<file path="config.mk">
export PLATFORM = ihp-sg13g2
export DESIGN_NAME = frame_memory_reader
export DESIGN_NICKNAME = d
export VERILOG_FILES = /design/src/rtl/frame_mem_pkg.sv /design/src/rtl/fmr_out_fifo.sv /design/src/rtl/frame_memory_reader.sv
export SDC_FILE = /design/constraint.sdc
export NUM_CORES = 1
export LEC_CHECK = 0
export ABC_AREA = 1
export BUFFER_PORTS_ARGS = -buffer_cell sg13g2_buf_2
export CORE_AREA = 25 25 354 357
export CTS_CLUSTER_DIAMETER = 200
export DETAILED_ROUTE_END_ITERATION = 8
export DIE_AREA = 0 0 379 382
export HOLD_SLACK_MARGIN = 0.12
export PLACE_DENSITY = 0.57
export SYNTH_ARGS = -nofsm -noshare
export SYNTH_HDL_FRONTEND = slang
export SYNTH_SLANG_ARGS = --single-unit
</file>
<file path="constraint.sdc">
create_clock -name clk -period 10.1 [get_ports clk]
set_input_delay 0.505 -clock clk [delete_from_list [all_inputs] [get_ports clk]]
set_output_delay 0.505 -clock clk [all_outputs]
set_load 0.02 [all_outputs]
</file>
<file path="src/rtl/frame_mem_pkg.sv">
// Shared definitions for the frame memory read path: default geometry,
// reader state type and the per-word frame/line marker tags.
package frame_mem_pkg;

    localparam int DEFAULT_DATA_WIDTH  = 96;
    localparam int DEFAULT_ADDR_WIDTH  = 16;
    localparam int DEFAULT_H_WORDS     = 80;
    localparam int DEFAULT_V_LINES     = 240;
    localparam int DEFAULT_LINE_STRIDE = 128;
    localparam int FIFO_DEPTH          = 4;

    typedef enum logic [1:0] {
        IDLE,
        READ,
        DRAIN
    } fmr_state_t;

    typedef struct packed {
        logic sof;
        logic eol;
        logic eof;
    } word_tag_t;

endpackage

</file>
<file path="src/rtl/fmr_out_fifo.sv">
// Four-entry output FIFO holding memory words plus their frame/line tags;
// the head entry is presented directly on the outputs.
module fmr_out_fifo
    import frame_mem_pkg::*;
#(
    parameter int DATA_WIDTH = DEFAULT_DATA_WIDTH
) (
    input  logic                  clk,
    input  logic                  rst,
    input  logic                  push,
    input  logic [DATA_WIDTH-1:0] push_data,
    input  word_tag_t             push_tag,
    input  logic                  pop,
    output logic [DATA_WIDTH-1:0] head_data,
    output word_tag_t             head_tag,
    output logic [2:0]            count
);

    logic [DATA_WIDTH-1:0] data_mem [FIFO_DEPTH];
    word_tag_t             tag_mem  [FIFO_DEPTH];
    logic [1:0]            wr_ptr;
    logic [1:0]            rd_ptr;
    logic                  do_push;
    logic                  do_pop;

    // A push into a full FIFO is only legal when the head leaves in the same cycle.
    assign do_pop  = pop && (count != 3'd0);
    assign do_push = push && ((count != 3'(FIFO_DEPTH)) || do_pop);

    assign head_data = data_mem[rd_ptr];
    assign head_tag  = tag_mem[rd_ptr];

    always_ff @(posedge clk or posedge rst) begin
        if (rst) begin
            wr_ptr <= '0;
            rd_ptr <= '0;
            count  <= '0;
            for (int i = 0; i < FIFO_DEPTH; i++) begin
                data_mem[i] <= '0;
                tag_mem[i]  <= '0;
            end
        end else begin
            if (do_push) begin
                data_mem[wr_ptr] <= push_data;
                tag_mem[wr_ptr]  <= push_tag;
                wr_ptr           <= wr_ptr + 2'd1;
            end
            if (do_pop) begin
                rd_ptr <= rd_ptr + 2'd1;
            end
            case ({do_push, do_pop})
                2'b10:   count <= count + 3'd1;
                2'b01:   count <= count - 3'd1;
                default: count <= count;
            endcase
        end
    end

endmodule

</file>
<file path="src/rtl/frame_memory_reader.sv">
// Frame memory read controller: walks one frame of packed words out of the
// synchronous SRAM and streams it with SOF/EOL/EOF markers over valid/ready.
// Define FRM_RD_BASE_EN to add the base_addr port (latched on accepted start).
module frame_memory_reader
    import frame_mem_pkg::*;
#(
    parameter int DATA_WIDTH  = DEFAULT_DATA_WIDTH,
    parameter int ADDR_WIDTH  = DEFAULT_ADDR_WIDTH,
    parameter int H_WORDS     = DEFAULT_H_WORDS,
    parameter int V_LINES     = DEFAULT_V_LINES,
    parameter int LINE_STRIDE = DEFAULT_LINE_STRIDE
) (
    input  logic                  clk,
    input  logic                  rst,
    input  logic                  start,
`ifdef FRM_RD_BASE_EN
    input  logic [ADDR_WIDTH-1:0] base_addr,
`endif
    output logic                  busy,
    output logic                  done,
    output logic                  csn,
    output logic                  wen,
    output logic [ADDR_WIDTH-1:0] addr,
    input  logic [DATA_WIDTH-1:0] dout,
    output logic [DATA_WIDTH-1:0] odata,
    output logic                  ovalid,
    input  logic                  ordy,
    output logic                  osof,
    output logic                  oeol,
    output logic                  oeof
);

    localparam int COL_W  = (H_WORDS > 1) ? $clog2(H_WORDS) : 1;
    localparam int LINE_W = (V_LINES > 1) ? $clog2(V_LINES) : 1;
    localparam logic [COL_W-1:0]      COL_LAST  = COL_W'(H_WORDS - 1);
    localparam logic [LINE_W-1:0]     LINE_LAST = LINE_W'(V_LINES - 1);
    localparam logic [ADDR_WIDTH-1:0] STRIDE    = ADDR_WIDTH'(LINE_STRIDE);

    fmr_state_t            state;
    fmr_state_t            state_next;
    logic [COL_W-1:0]      col;
    logic [LINE_W-1:0]     line;
    logic [ADDR_WIDTH-1:0] line_addr;
    logic [ADDR_WIDTH-1:0] frame_base;
    logic                  inflight;
    word_tag_t             issue_tag;
    word_tag_t             inflight_tag;
    word_tag_t             head_tag;
    logic [2:0]            fifo_count;
    logic                  issue;
    logic                  last_word;
    logic                  pop;

`ifdef FRM_RD_BASE_EN
    assign frame_base = base_addr;
`else
    assign frame_base = '0;
`endif

    // Credit check counts the word still on its way back from the SRAM,
    // so the FIFO can never be asked to take a fifth entry.
    assign issue     = (state == READ) && ((fifo_count + {2'b00, inflight}) < 3'(FIFO_DEPTH));
    assign last_word = (col == COL_LAST) && (line == LINE_LAST);
    assign csn       = ~issue;
    assign wen       = 1'b1;
    assign addr      = issue ? (line_addr + ADDR_WIDTH'(col)) : '0;
    assign busy      = (state != IDLE);

    always_comb begin
        issue_tag     = '0;
        issue_tag.sof = (col == '0) && (line == '0);
        issue_tag.eol = (col == COL_LAST);
        issue_tag.eof = last_word;
    end

    always_ff @(posedge clk or posedge rst) begin
        if (rst) begin
            state <= IDLE;
        end else begin
            state <= state_next;
        end
    end

    // done fires on the DRAIN exit, i.e. once the final word has been accepted.
    always_comb begin
        state_next = state;
        done       = 1'b0;
        case (state)
            IDLE: begin
                if (start) begin
                    state_next = READ;
                end
            end
            READ: begin
                if (issue && last_word) begin
                    state_next = DRAIN;
                end
            end
            DRAIN: begin
                if ((fifo_count == 3'd0) && !inflight) begin
                    state_next = IDLE;
                    done       = 1'b1;
                end
            end
            default: state_next = IDLE;
        endcase
    end

    // line_addr carries base + line*stride so each read only adds the column.
    always_ff @(posedge clk or posedge rst) begin
        if (rst) begin
            col          <= '0;
            line         <= '0;
            line_addr    <= '0;
            inflight     <= 1'b0;
            inflight_tag <= '0;
        end else begin
            inflight     <= issue;
            inflight_tag <= issue_tag;
            if ((state == IDLE) && start) begin
                col       <= '0;
                line      <= '0;
                line_addr <= frame_base;
            end else if (issue) begin
                if (col == COL_LAST) begin
                    col       <= '0;
                    line      <= line + LINE_W'(1);
                    line_addr <= line_addr + STRIDE;
                end else begin
                    col <= col + COL_W'(1);
                end
            end
        end
    end

    assign pop = ovalid && ordy;

    fmr_out_fifo #(
        .DATA_WIDTH (DATA_WIDTH)
    ) u_out_fifo (
        .clk       (clk),
        .rst       (rst),
        .push      (inflight),
        .push_data (dout),
        .push_tag  (inflight_tag),
        .pop       (pop),
        .head_data (odata),
        .head_tag  (head_tag),
        .count     (fifo_count)
    );

    assign ovalid = (fifo_count != 3'd0);
    assign osof   = head_tag.sof;
    assign oeol   = head_tag.eol;
    assign oeof   = head_tag.eof;

endmodule

</file>
Word-level counts from Yosys, hierarchy flattened

Index checks and enable logic that the tools add are counted.

Add/subtract/negate cells: 9
Magnitude comparators: 4
Equal/unequal tests: 10
Mux-type cells: 29
Bitwise gates (word level): 3
Reductions and logical operators: 23

Operator list:

| kind                    | number |
|---|---|
| $bwmux W384             | 1 |
| $mux W96                | 3 |
| $bmux W96 S2            | 1 |
| $demux W96 S2           | 1 |
| $mux W16                | 4 |
| $mux W8                 | 3 |
| $mux W7                 | 3 |
| $add A16 B7 Y16         | 1 |
| $add A16 B8 Y16 const B | 1 |
| $bwmux W12              | 1 |
| $logic_and A1 B1 Y1     | 10 |
| $mux W3                 | 3 |
| $add A8 B1 Y8 const B   | 1 |
| $eq A8 B8 Y1 const B    | 1 |
| $logic_not A8 Y1        | 1 |
| $reduce_bool A2 Y1      | 4 |
| $add A7 B1 Y7 const B   | 1 |
| $eq A7 B7 Y1 const B    | 1 |
| $logic_not A7 Y1        | 1 |
| $bmux W3 S2             | 1 |
| $demux W3 S2            | 1 |
| $ge A3 B3 Y1 const B    | 2 |
| $mux W2                 | 3 |
| $not A2 Y3              | 2 |
| 22 further kinds        | 27 |

Register bits: 440
Input port bits: 100
Output and inout port bits: 120
Logic and storage cells: 105

Depth between registers and ports, before layout

Gate-level depths: netlist of run 1.

Depth after elaboration: 7
Depth in mapped cells: 11
Depth with buffers taken out: 9

Modules after synthesis

From an unflattened synthesis of run 1, not the netlist that was laid out.

Cell total of the unflattened synthesis: 2213
Area, all modules: 36494.7 sq um

Modules (own cells, without submodules):

| module              | instances | cells each | area each (sq um) | seq. area each (sq um) |
|---|---|---|---|---|
| fmr_out_fifo        | 1         | 1980       | 33428.4           | 19742.5 |
| frame_memory_reader | 1         | 233        | 3066.3            | 1469.7 |

Least setup slack after synthesis of run 1

Ideal clock, no wire load.

Path kind: register -> output
Start: register u_out_fifo.count[0]
End: output port addr[10]
Data arrival time: 0.961 ns
Required time: 9.595 ns
Path slack: 8.634 ns
Cell stages (with the launch flop): 9
Path buffers: 4
Cells stage by stage: dfrbpq_1 -> buf_8 -> nand3_1 -> nand2_2 -> nand3_1 -> buf_8 -> buf_8 -> buf_2 -> nor2_1

Cells in the longest elaborated chain, start to end: 4

Ends and longest elaborated chain:

| element                  | line                      | RTL |
|---|---|---|
| start: declaration       | fmr_out_fifo.sv:16        | `output logic [2:0] count` |
| start signal: assignment | fmr_out_fifo.sv:52        | `2'b10: count <= count + 3'd1;` |
| start signal: assignment | fmr_out_fifo.sv:53        | `2'b01: count <= count - 3'd1;` |
| start signal: assignment | fmr_out_fifo.sv:54        | `default: count <= count;` |
| $add A3 B1 Y3            | frame_memory_reader.sv:62 | `assign issue = (state == READ) && ((fifo_count + {2'b00, inflight}) < 3'(FIFO_DEPTH));` |
| $lt A3 B3 Y1             | frame_memory_reader.sv:62 |  |
| $logic_and A1 B1 Y1      | frame_memory_reader.sv:62 |  |
| $mux W16                 | frame_memory_reader.sv:66 | `assign addr = issue ? (line_addr + ADDR_WIDTH'(col)) : '0;` |
| end: declaration         | frame_memory_reader.sv:23 | `output logic [ADDR_WIDTH-1:0] addr,` |

Every way passes these cells.

Worst setup path after layout of run 1

Start: register u_out_fifo.rd_ptr[0]
End: output port odata[47]

Cells in the longest elaborated chain, start to end: 4

Ends and longest elaborated chain:

| element                                     | line                      | RTL |
|---|---|---|
| start: declaration                          | fmr_out_fifo.sv:22        | `logic [1:0] rd_ptr;` |
| start signal: assignment                    | fmr_out_fifo.sv:49        | `rd_ptr <= rd_ptr + 2'd1;` |
| $not A2 Y3 (not written as such)            | fmr_out_fifo.sv:30        | `assign head_data = data_mem[rd_ptr];` |
| $bmux W96 S2                                | fmr_out_fifo.sv:30        |  |
| $mux W96 (not written as such) (2 in a row) | fmr_out_fifo.sv:30        |  |
| end: declaration                            | frame_memory_reader.sv:25 | `output logic [DATA_WIDTH-1:0] odata,` |

Every way passes these cells. The select of a mux whose other input is x is not followed.

==> impl_metrics.json, run 1 <==
{
  "cts_sinks": 433,
  "grt_setup_unrepaired": "false",
  "row_count": 87,
  "place_hpwl_mm": 59.7,
  "numCtsBuffers": 64,
  "synth_most_common_cell": "nand2_1",
  "cp.arrival_ns": 2.18,
  "htreeDepth": 3,
  "drive_above_1_share_pct": 12.3,
  "worstReg2RegStart": "u_out_fifo.count[1]",
  "synth_cell_types": 31,
  "crit_start": "u_out_fifo.rd_ptr[0]",
  "postSynthNetCount": 2320,
  "path_class": "reg2out",
  "power_density_nw_per_um2": 171,
  "clock_latency_ns": 0.30,
  "syn2layout_area_growth_pct": 11.0,
  "max_freq_mhz": 372,
  "netlist_top_cells_count": "nand2_1, dfrbpq_1, o21ai_1",
  "period_minus_slack_ns": 2.69,
  "rrSetupSlack_ns": 7.68,
  "synthCells": 2220,
  "ys_seq_area_share_pct": 56.5,
  "grt_pass1_vias": 17100,
  "setup_violations": 0,
  "n_tap_cell": 0,
  "worst_slack_ns": 7.41,
  "yosys.area.top_type": "dfrbpq_1",
  "drt_pass1_iterations": 5,
  "maxSlewViolCount": 0,
  "p_leak_nw": 4380,
  "peakVddDrop_v": 0.00280,
  "syn_area_um2": 37500,
  "dieArea_um2": 145000,
  "cts_setup_buffers": 0,
  "slowest_stage": "dfrbpq_1",
  "ys_warn_count": 1,
  "crit_top_cell": "buf_1",
  "cts_tree": "built",
  "finalSetupTns_ns": 0,
  "placement.io_buffers": 218,
  "synthTopCellsByArea": "dfrbpq_1, nand2_1, o21ai_1",
  "pre_cts_ws_ns": 7.29,
  "cts-root-buf": "buf_16",
  "fin_nets": 2730,
  "route.detailed.drc": 0,
  "io_pins": 220,
  "hold_class": "reg2reg",
  "crit_chain": "inv_1, buf_1, buf_1, buf_1, buf_1, buf_1, buf_1, nand2_1, a22oi_1, buf_2",
  "max_slew_margin_pct": 85.2,
  "period_share_pct": 26.6,
  "drtIter0Drc": 838,
  "crit_path_start_kind": "register",
  "cts_hold_buffers": 0,
  "die_x_um": 379,
  "cts_resized": 0,
  "finalHoldViolCount": 0,
  "endpoint": "odata[47]",
  "wl_mm": 76.9,
  "skew_ns": 0.0111,
  "rr_worst_depth": 12,
  "status": "completed",
  "start_util_pct": 34.8,
  "tightest_slew_ns": 0.372,
  "netlist.area_leader.share_pct": 56.5,
  "vias": 16600,
  "ys.flop_type": "dfrbpq_1",
  "worst_r2r_endpoint": "u_out_fifo.data_mem[237]",
  "antenna_found_initial": 1,
  "die_height_um": 382,
  "ant_nets": 0,
  "grt_pass1_wl_mm": 119,
  "grtUsageTotal_pct": 6.83,
  "worstSetupEndpointType": "primary output",
  "vias_per_cell": 6.30,
  "synth.avg_cell_area_um2": 16.9,
  "clock_tree.buffer_depth": 3,
  "worstPathRequired_ns": 9.60,
  "diodes": 0,
  "ys_ff_latch": 433,
  "grt_max_degree": 9,
  "maxCapViolCount": 0,
  "drv_fanout": 0,
  "path_clk_slew_ns": 0.03,
  "place_congestion": 0.525,
  "cp_max_fo": 8,
  "wl_per_cell_um": 29.2,
  "slowest_delay_ns": 0.25,
  "grt_overflow_total": 0,
  "totalPowerFinal_mw": 7.11,
  "core_um2": 108000
}
-- sequential cells by signal (all words and copies together) (netlist names) --
name / flops
inflight_tag: 3
u_out_fifo.data_mem: 384
line: 8
u_out_fifo.wr_ptr: 2
inflight: 1
u_out_fifo.rd_ptr: 2
col: 7
state: 2
u_out_fifo.count: 3
u_out_fifo.tag_mem: 12
line_addr: 9
-- cell usage in the layout, fill, tap and decap left out, drive strengths merged --
master,instances
tiehi,1
and3,1
xnor2,7
buf,584
nand3,20
nor2,35
nand2b,8
xor2,1
and2,1
nand4,6
inv,140
a21oi,208
nor2b,7
nor4,2
nand2,649
o21ai,419
a22oi,100
dfrbpq,433
nand3b,1
nor3,8
-- report_power, final --
part	switching, mW	internal, mW
logic	1.33	0.693
clock network	0.511	0.949
registers	0.255	3.36
-- final cells by class --
type / instances / area [um^2]
clock inverters: 1 / 5.44
fillers: 6748 / 66300
multi-input cells: 1473 / 12500
tie cells: 1 / 7.26
flip-flops and latches: 433 / 21200
inverters: 139 / 778
clock buffers: 66 / 2990
repair buffers: 518 / 4150
-- stage by stage --
step                      utilization [%]  std cells  area [um^2]  hold WS (ns)
after floorplan                         -       2220        37500         0.266
after CTS                            38.6       2631        41600         0.289
after detailed placement             35.8       2564        38700         0.281
after global routing                 38.6       2631        41600         0.294
final                                38.6       2631        41600         0.286
after global placement               35.8       2564        38700         0.277
-- critical path, delay by kind of cell (launching register included) --
kind	cells	cell delay, ns
compound gates	1	0.10
buf+inv	8	1.43
flops	1	0.25
simple gates	1	0.09
-- cell families after synthesis --
group           Yosys count  synth area share (%)
xor+xnor                  8                 0.310
compound gates          727                  18.1
simple gates            738                  14.9
flops                   433                  56.5
other cells               1                0.0193
buf+inv                 313                  10.1
-- worst min path at each step --
stage	start	end	slack, ns	cells past startpoint
global route	u_out_fifo.data_mem[185]	u_out_fifo.data_mem[185]	0.29	2
floorplan	u_out_fifo.data_mem[107]	u_out_fifo.data_mem[107]	0.27	2
CTS	u_out_fifo.data_mem[148]	u_out_fifo.data_mem[148]	0.29	2
global placement	u_out_fifo.data_mem[372]	u_out_fifo.data_mem[372]	0.28	2
detailed placement	u_out_fifo.tag_mem[5]	u_out_fifo.tag_mem[5]	0.28	2
finish	u_out_fifo.data_mem[161]	u_out_fifo.data_mem[161]	0.29	2
-- metal layers --
metal | vias up | global-route usage [%] | wire length (um)
Metal5 | - | 0 | 6
Metal4 | 2 | 0 | 1290
Metal3 | 229 | 10.9 | 34200
Metal2 | 7787 | 17.0 | 41400
Metal1 | 8552 | - | -
No activity file was read; power rests on OpenSTA's default activity.
==> run 2: changes to the inputs <==
- ABC_AREA: 1 -> 0
- CORE_AREA: 25 25 354 357 -> 25 25 345 348
- DIE_AREA: 0 0 379 382 -> 0 0 370 373
- clock period: 10.1 -> 2.65 ns (I/O delays scaled with it)
==> run 2 against run 1 <==
Compared with the run above: combinational power rose to 4.9 times the previous value; synthesized area down 5.6%; global-route usage down 0.31 points; flip-flop and latch count unchanged; wire length down 9.1%; sequential power rose to 4.0 times the previous value; highest routed layer is now Metal4.
==> impl_metrics.json, run 2 <==
{
  "min_path_cells": 1,
  "slowest_stage": "xnor2_1",
  "route.metal4.wl_um": 277,
  "fill_cells": 5809,
  "worst-path-stages": 8,
  "synth_most_common_cell": "dfrbpq_1",
  "fin_nets": 1783,
  "numCtsBuffers": 64,
  "row_count": 85,
  "path_clk_slew_ns": 0.03,
  "fin_util_pct": 41.1,
  "io_pins": 220,
  "maxCapViolCount": 0,
  "drt_pass1_iterations": 4,
  "regMostFlops": "u_out_fifo.data_mem",
  "status": "completed",
  "maxSlewViolCount": 0,
  "syn2layout_area_growth_pct": 19.1,
  "crit_path_start_kind": "register",
  "multi_input_area_um2": 12700,
  "grt_pass1_vias": 13100,
  "synthTopCellsByArea": "dfrbpq_1, mux2_1, mux4_1",
  "postSynthNetCount": 1297,
  "ys_ff_latch": 433,
  "netlist.area_leader.share_pct": 59.9,
  "placement.io_buffers": 218,
  "clock_tree.buffer_depth": 3,
  "core_um2": 103000,
  "hold_class": "reg2reg",
  "cp.arrival_ns": 1.97,
  "synth_cell_types": 35,
  "grt_pass1_wl_mm": 103,
  "synth.avg_cell_area_um2": 29.6,
  "synthCells": 1197,
  "antenna_found_initial": 0,
  "worstSetupEndpointType": "primary output",
  "cts_sinks": 433,
  "totalPowerFinal_mw": 29.8,
  "grt_max_degree": 9,
  "cts_resized": 0,
  "place_hpwl_mm": 51.4,
  "cts-root-buf": "buf_16",
  "cts_setup_buffers": 0,
  "ys_seq_area_share_pct": 59.9,
  "skew_ns": 0.00638,
  "max_slew_margin_pct": 80.2,
  "pre_cts_ws_ns": 0.744,
  "vias_per_cell": 6.78,
  "ys.flop_type": "dfrbpq_1",
  "slowest_delay_ns": 0.32,
  "yosys.area.top_type": "dfrbpq_1",
  "dieArea_um2": 138000,
  "diodes": 0,
  "crit_buf_inv": 4,
  "cts_hold_buffers": 99,
  "htreeDepth": 3,
  "largestRegisters": "u_out_fifo.data_mem (384), u_out_fifo.tag_mem (12), line_addr (9)",
  "worstPathRequired_ns": 2.52,
  "ant_nets": 0,
  "route.detailed.drc": 0,
  "period_minus_slack_ns": 2.10,
  "grtUsageTotal_pct": 6.52,
  "wl_mm": 69.9,
  "p_leak_nw": 4130,
  "final_common_cell": "dfrbpq_1",
  "vias": 11400,
  "clock_latency_ns": 0.29,
  "rr_worst_depth": 6,
  "regArea_um2": 21200,
  "path_class": "reg2out",
  "place_congestion": 0.534,
  "n_tap_cell": 0,
  "start_util_pct": 34.5,
  "grt_setup_unrepaired": "false",
  "tightest_slew_ns": 0.497,
  "drive_above_1_share_pct": 19.7,
  "ys_warn_count": 1,
  "grt_overflow_total": 0,
  "final_cell_mix": "dfrbpq_1, mux2_1, buf_2, buf_1",
  "wl_metal3_mm": 32.5,
  "finalHoldViolCount": 0,
  "setup_violations": 0,
  "netlist_top_cells_count": "dfrbpq_1, mux2_1, mux4_1",
  "peakVddDrop_v": 0.00651,
  "drtIter0Drc": 527,
  "die_x_um": 370,
  "power_density_nw_per_um2": 706,
  "largest_reg_flops": 384,
  "finalSetupTns_ns": 0,
  "drv_fanout": 0,
  "cp_top_family": "buffers and inverters",
  "crit_chain": "buf_1, nand3_1, xnor2_1, nor2_1, buf_1, inv_1, nor2_1, buf_2",
  "wl_per_cell_um": 41.5,
  "wl_metal2_mm": 37.1,
  "cp_max_fo": 8,
  "die_height_um": 373,
  "period_share_pct": 79.3,
  "worst_slack_ns": 0.548,
  "max_freq_mhz": 476,
  "cts_tree": "built",
  "syn_area_um2": 35400
}
-- run 2: logic make-up after synthesis --
logic type,after synthesis,synth area share [%]
compound gates,21,0.563
other cells,1,0.0205
mux,495,30.9
simple gates,117,3.36
xor+xnor,26,1.07
buf+inv,104,4.13
flops,433,59.9
-- run 2: final timing paths --
kind | from | to | slack [ns]
worst min-delay path | u_out_fifo.rd_ptr[1] | u_out_fifo.rd_ptr[1] | 0.30
max in group asynchronous | rst | u_out_fifo.data_mem[270] | 1.27
min in group asynchronous | rst | u_out_fifo.data_mem[247] | 0.47
worst min register to register | u_out_fifo.rd_ptr[1] | u_out_fifo.rd_ptr[1] | 0.30
worst max register to register | inflight | u_out_fifo.data_mem[343] | 0.83
worst max-delay path | inflight | addr[6] | 0.55
-- run 2: final cells by class --
cell class,count,area share (%)
inverter,12,0.185
clock inverter,1,0.0129
timing repair buffer,512,12.2
sequential,433,50.3
tie,1,0.0172
multi-input combinational,659,30.2
clock buffer,66,7.10
-- run 2: worst register-to-register path: cells and delay by family (launching register included) --
family,cells,stage delay (ns)
muxes,1,0.24
and+or+nand+nor,2,0.55
DFF,1,0.20
buffers and inverters,3,0.70
-- run 2: metal layers --
metal	vias up	GRT usage (%)	part of all wire [%]
Metal2	5518	15.5	53
Metal5	-	0	0
Metal4	0	0	0.40
Metal3	47	11.0	46
Metal1	5854	-	-
-- run 2: through the flow --
step	cells	hold slack (ns)	instance area, um^2
after floorplan	1197	0.262	35400
after CTS	1684	0.302	42200
after global routing	1684	0.318	42200
final	1684	0.297	42200
after detailed placement	1518	0.294	37600
after global placement	1518	0.295	37600
-- run 2: report_power, final --
part | internal, mW | switching, mW | total [mW]
Sequential | 13.2 | 1.11 | 14.3
Clock | 3.62 | 1.94 | 5.57
Combinational | 5.59 | 4.28 | 9.86
Total | 22.4 | 7.33 | 29.8
==> run 3: changes to the inputs <==
- clock period: 2.65 -> 2.1 ns (I/O delays scaled with it)
==> run 3 against run 2 <==
Compared with the run above: cell area is 0.38% higher; clock power is 25% higher; critical endpoint is now addr[11]; largest cell class unchanged; via count is 0.88% lower; hold slack worse by 0.15 ns; die area stayed put; largest power group unchanged; clock-buffer cell count stayed put; global-route usage is 0.11 points lower; clock skew is 0.0047 ns higher.
==> impl_metrics.json, run 3 (synthesis gave the netlist of run 2 again) <==
{
  "max_slew_margin_pct": 85.4,
  "die_x_um": 370,
  "route.metal4.wl_um": 126,
  "grt_pass1_vias": 13000,
  "finalHoldViolCount": 0,
  "final_cell_mix": "dfrbpq_1, mux2_1, buf_2, buf_1, mux4_1",
  "fin_cells": 1692,
  "n_tap_cell": 0,
  "worstReg2RegStart": "u_out_fifo.count[1]",
  "stdcell_area_um2": 42300,
  "clock_tree.buffer_depth": 3,
  "period_share_pct": 84.6,
  "largestRegisters": "u_out_fifo.data_mem (384), u_out_fifo.tag_mem (12), line_addr (9)",
  "rrSetupSlack_ns": 0.49,
  "clock_latency_ns": 0.29,
  "placement.io_buffers": 218,
  "antenna_found_initial": 0,
  "rr_worst_depth": 8,
  "path_clk_slew_ns": 0.03,
  "tightest_slew_ns": 0.366,
  "die_height_um": 373,
  "maxSlewViolCount": 0,
  "path_class": "reg2out",
  "crit_path_start_kind": "register",
  "cts_sinks": 433,
  "hold_class": "in2async",
  "period_minus_slack_ns": 1.78,
  "cts-root-buf": "buf_16",
  "finalSetupTns_ns": 0,
  "route.detailed.drc": 0,
  "syn2layout_area_growth_pct": 19.6,
  "power_density_nw_per_um2": 888,
  "max_freq_mhz": 563,
  "drive_above_1_share_pct": 20.8,
  "grtUsageTotal_pct": 6.41,
  "status": "completed",
  "drt_pass1_iterations": 4,
  "worstSetupEndpointType": "primary output",
  "cp_max_fo": 8,
  "drv_fanout": 0,
  "place_congestion": 0.532,
  "grt_pass1_wl_mm": 102,
  "diodes": 0,
  "maxCapViolCount": 0,
  "start_util_pct": 34.5,
  "wl_metal2_mm": 35.8,
  "p_leak_nw": 4130,
  "regMostFlops": "u_out_fifo.data_mem",
  "core_um2": 103000,
  "fin_nets": 1791,
  "grt_setup_unrepaired": "false",
  "dieArea_um2": 138000,
  "io_pins": 220,
  "place_hpwl_mm": 51.6,
  "grt_max_degree": 9,
  "cp.arrival_ns": 1.67,
  "skew_ns": 0.0111,
  "vias": 11300,
  "cts_setup_buffers": 0,
  "numCtsBuffers": 64,
  "htreeDepth": 3,
  "fin_util_pct": 41.3,
  "ant_nets": 0,
  "drtIter0Drc": 327,
  "wl_mm": 68.6,
  "largest_reg_flops": 384,
  "peakVddDrop_v": 0.0131,
  "grt_overflow_total": 0,
  "final_common_cell": "dfrbpq_1",
  "row_count": 85,
  "worst_r2r_endpoint": "u_out_fifo.data_mem[342]",
  "holdWs_ns": 0.151,
  "placement.cell_area_um2": 37700,
  "cts_tree": "built",
  "setup_violations": 0,
  "vias_per_cell": 6.69,
  "wl_metal3_mm": 32.7,
  "worstPathRequired_ns": 2.00,
  "placedCellCount": 1527,
  "wl_per_cell_um": 40.6
}
-- run 3: cell count changes in the layout (fill, tap and decap cells not counted), sizes merged --
cell / change
buf: +9
dlygate4sd3: -1
-- run 3: critical path: stages (launching register included) --
cell and delay [ns]:
dfrbpq_1 0.23, nand3_1 0.21, xnor2_1 0.18, nor2_1 0.31
buf_1 0.22, and2_1 0.13, buf_2 0.11
-- run 3: report_power, final --
group | total, mW | internal [mW] | switching [mW]
logic | 12.5 | 7.12 | 5.40
clock network | 6.97 | 4.57 | 2.40
registers | 18.1 | 16.7 | 1.41
total | 37.6 | 28.4 | 9.21
-- run 3: cell type report --
class	instances	area, um^2
flip-flops and latches	433	21200
tie cells	1	7.26
inverters	12	85.3
clock inverters	1	5.44
fillers	5786	60200
multi-input cells	659	12700
clock buffers	66	2990
repair buffers	520	5300
-- run 3: how the worst max path moves through the flow --
stage                                    from                        to  slack [ns]  depth (start not counted)
after global routing      u_out_fifo.count[1]                   addr[3]        0.10                          6
after global placement    u_out_fifo.count[1]  u_out_fifo.data_mem[238]        0.45                          8
after CTS                 u_out_fifo.count[1]                   addr[3]        0.23                          6
after detailed placement  u_out_fifo.count[1]  u_out_fifo.data_mem[259]        0.43                          8
final                     u_out_fifo.count[1]                  addr[11]        0.32                          6
after floorplan                           rst                    col[0]        0.84                          1
-- run 3: what timing repair did --
| item | in CTS | in global routing |
|---|---|---|
| resized for setup | 0 | 0 |
| hold endpoints to repair | 390 | 0 |
| hold buffers | 98 | 0 |
-- run 3: per-stage QoR --
step | setup slack (ns) | power, mW
6_report | 0.324 | 37.6
5_1_grt | 0.102 | 39.3
4_1_cts | 0.230 | 38.0
3_5_place_dp | 0.433 | 30.9
3_3_place_gp | 0.446 | 30.7
2_1_floorplan | 0.835 | 27.2
-- run 3: metal layers --
layer,vias to the layer above,part of all wire (%),global-route usage [%]
Metal4,0,0.18,0
Metal5,-,0,0
Metal1,5875,-,-
Metal2,5419,52,14.9
Metal3,24,48,11.1
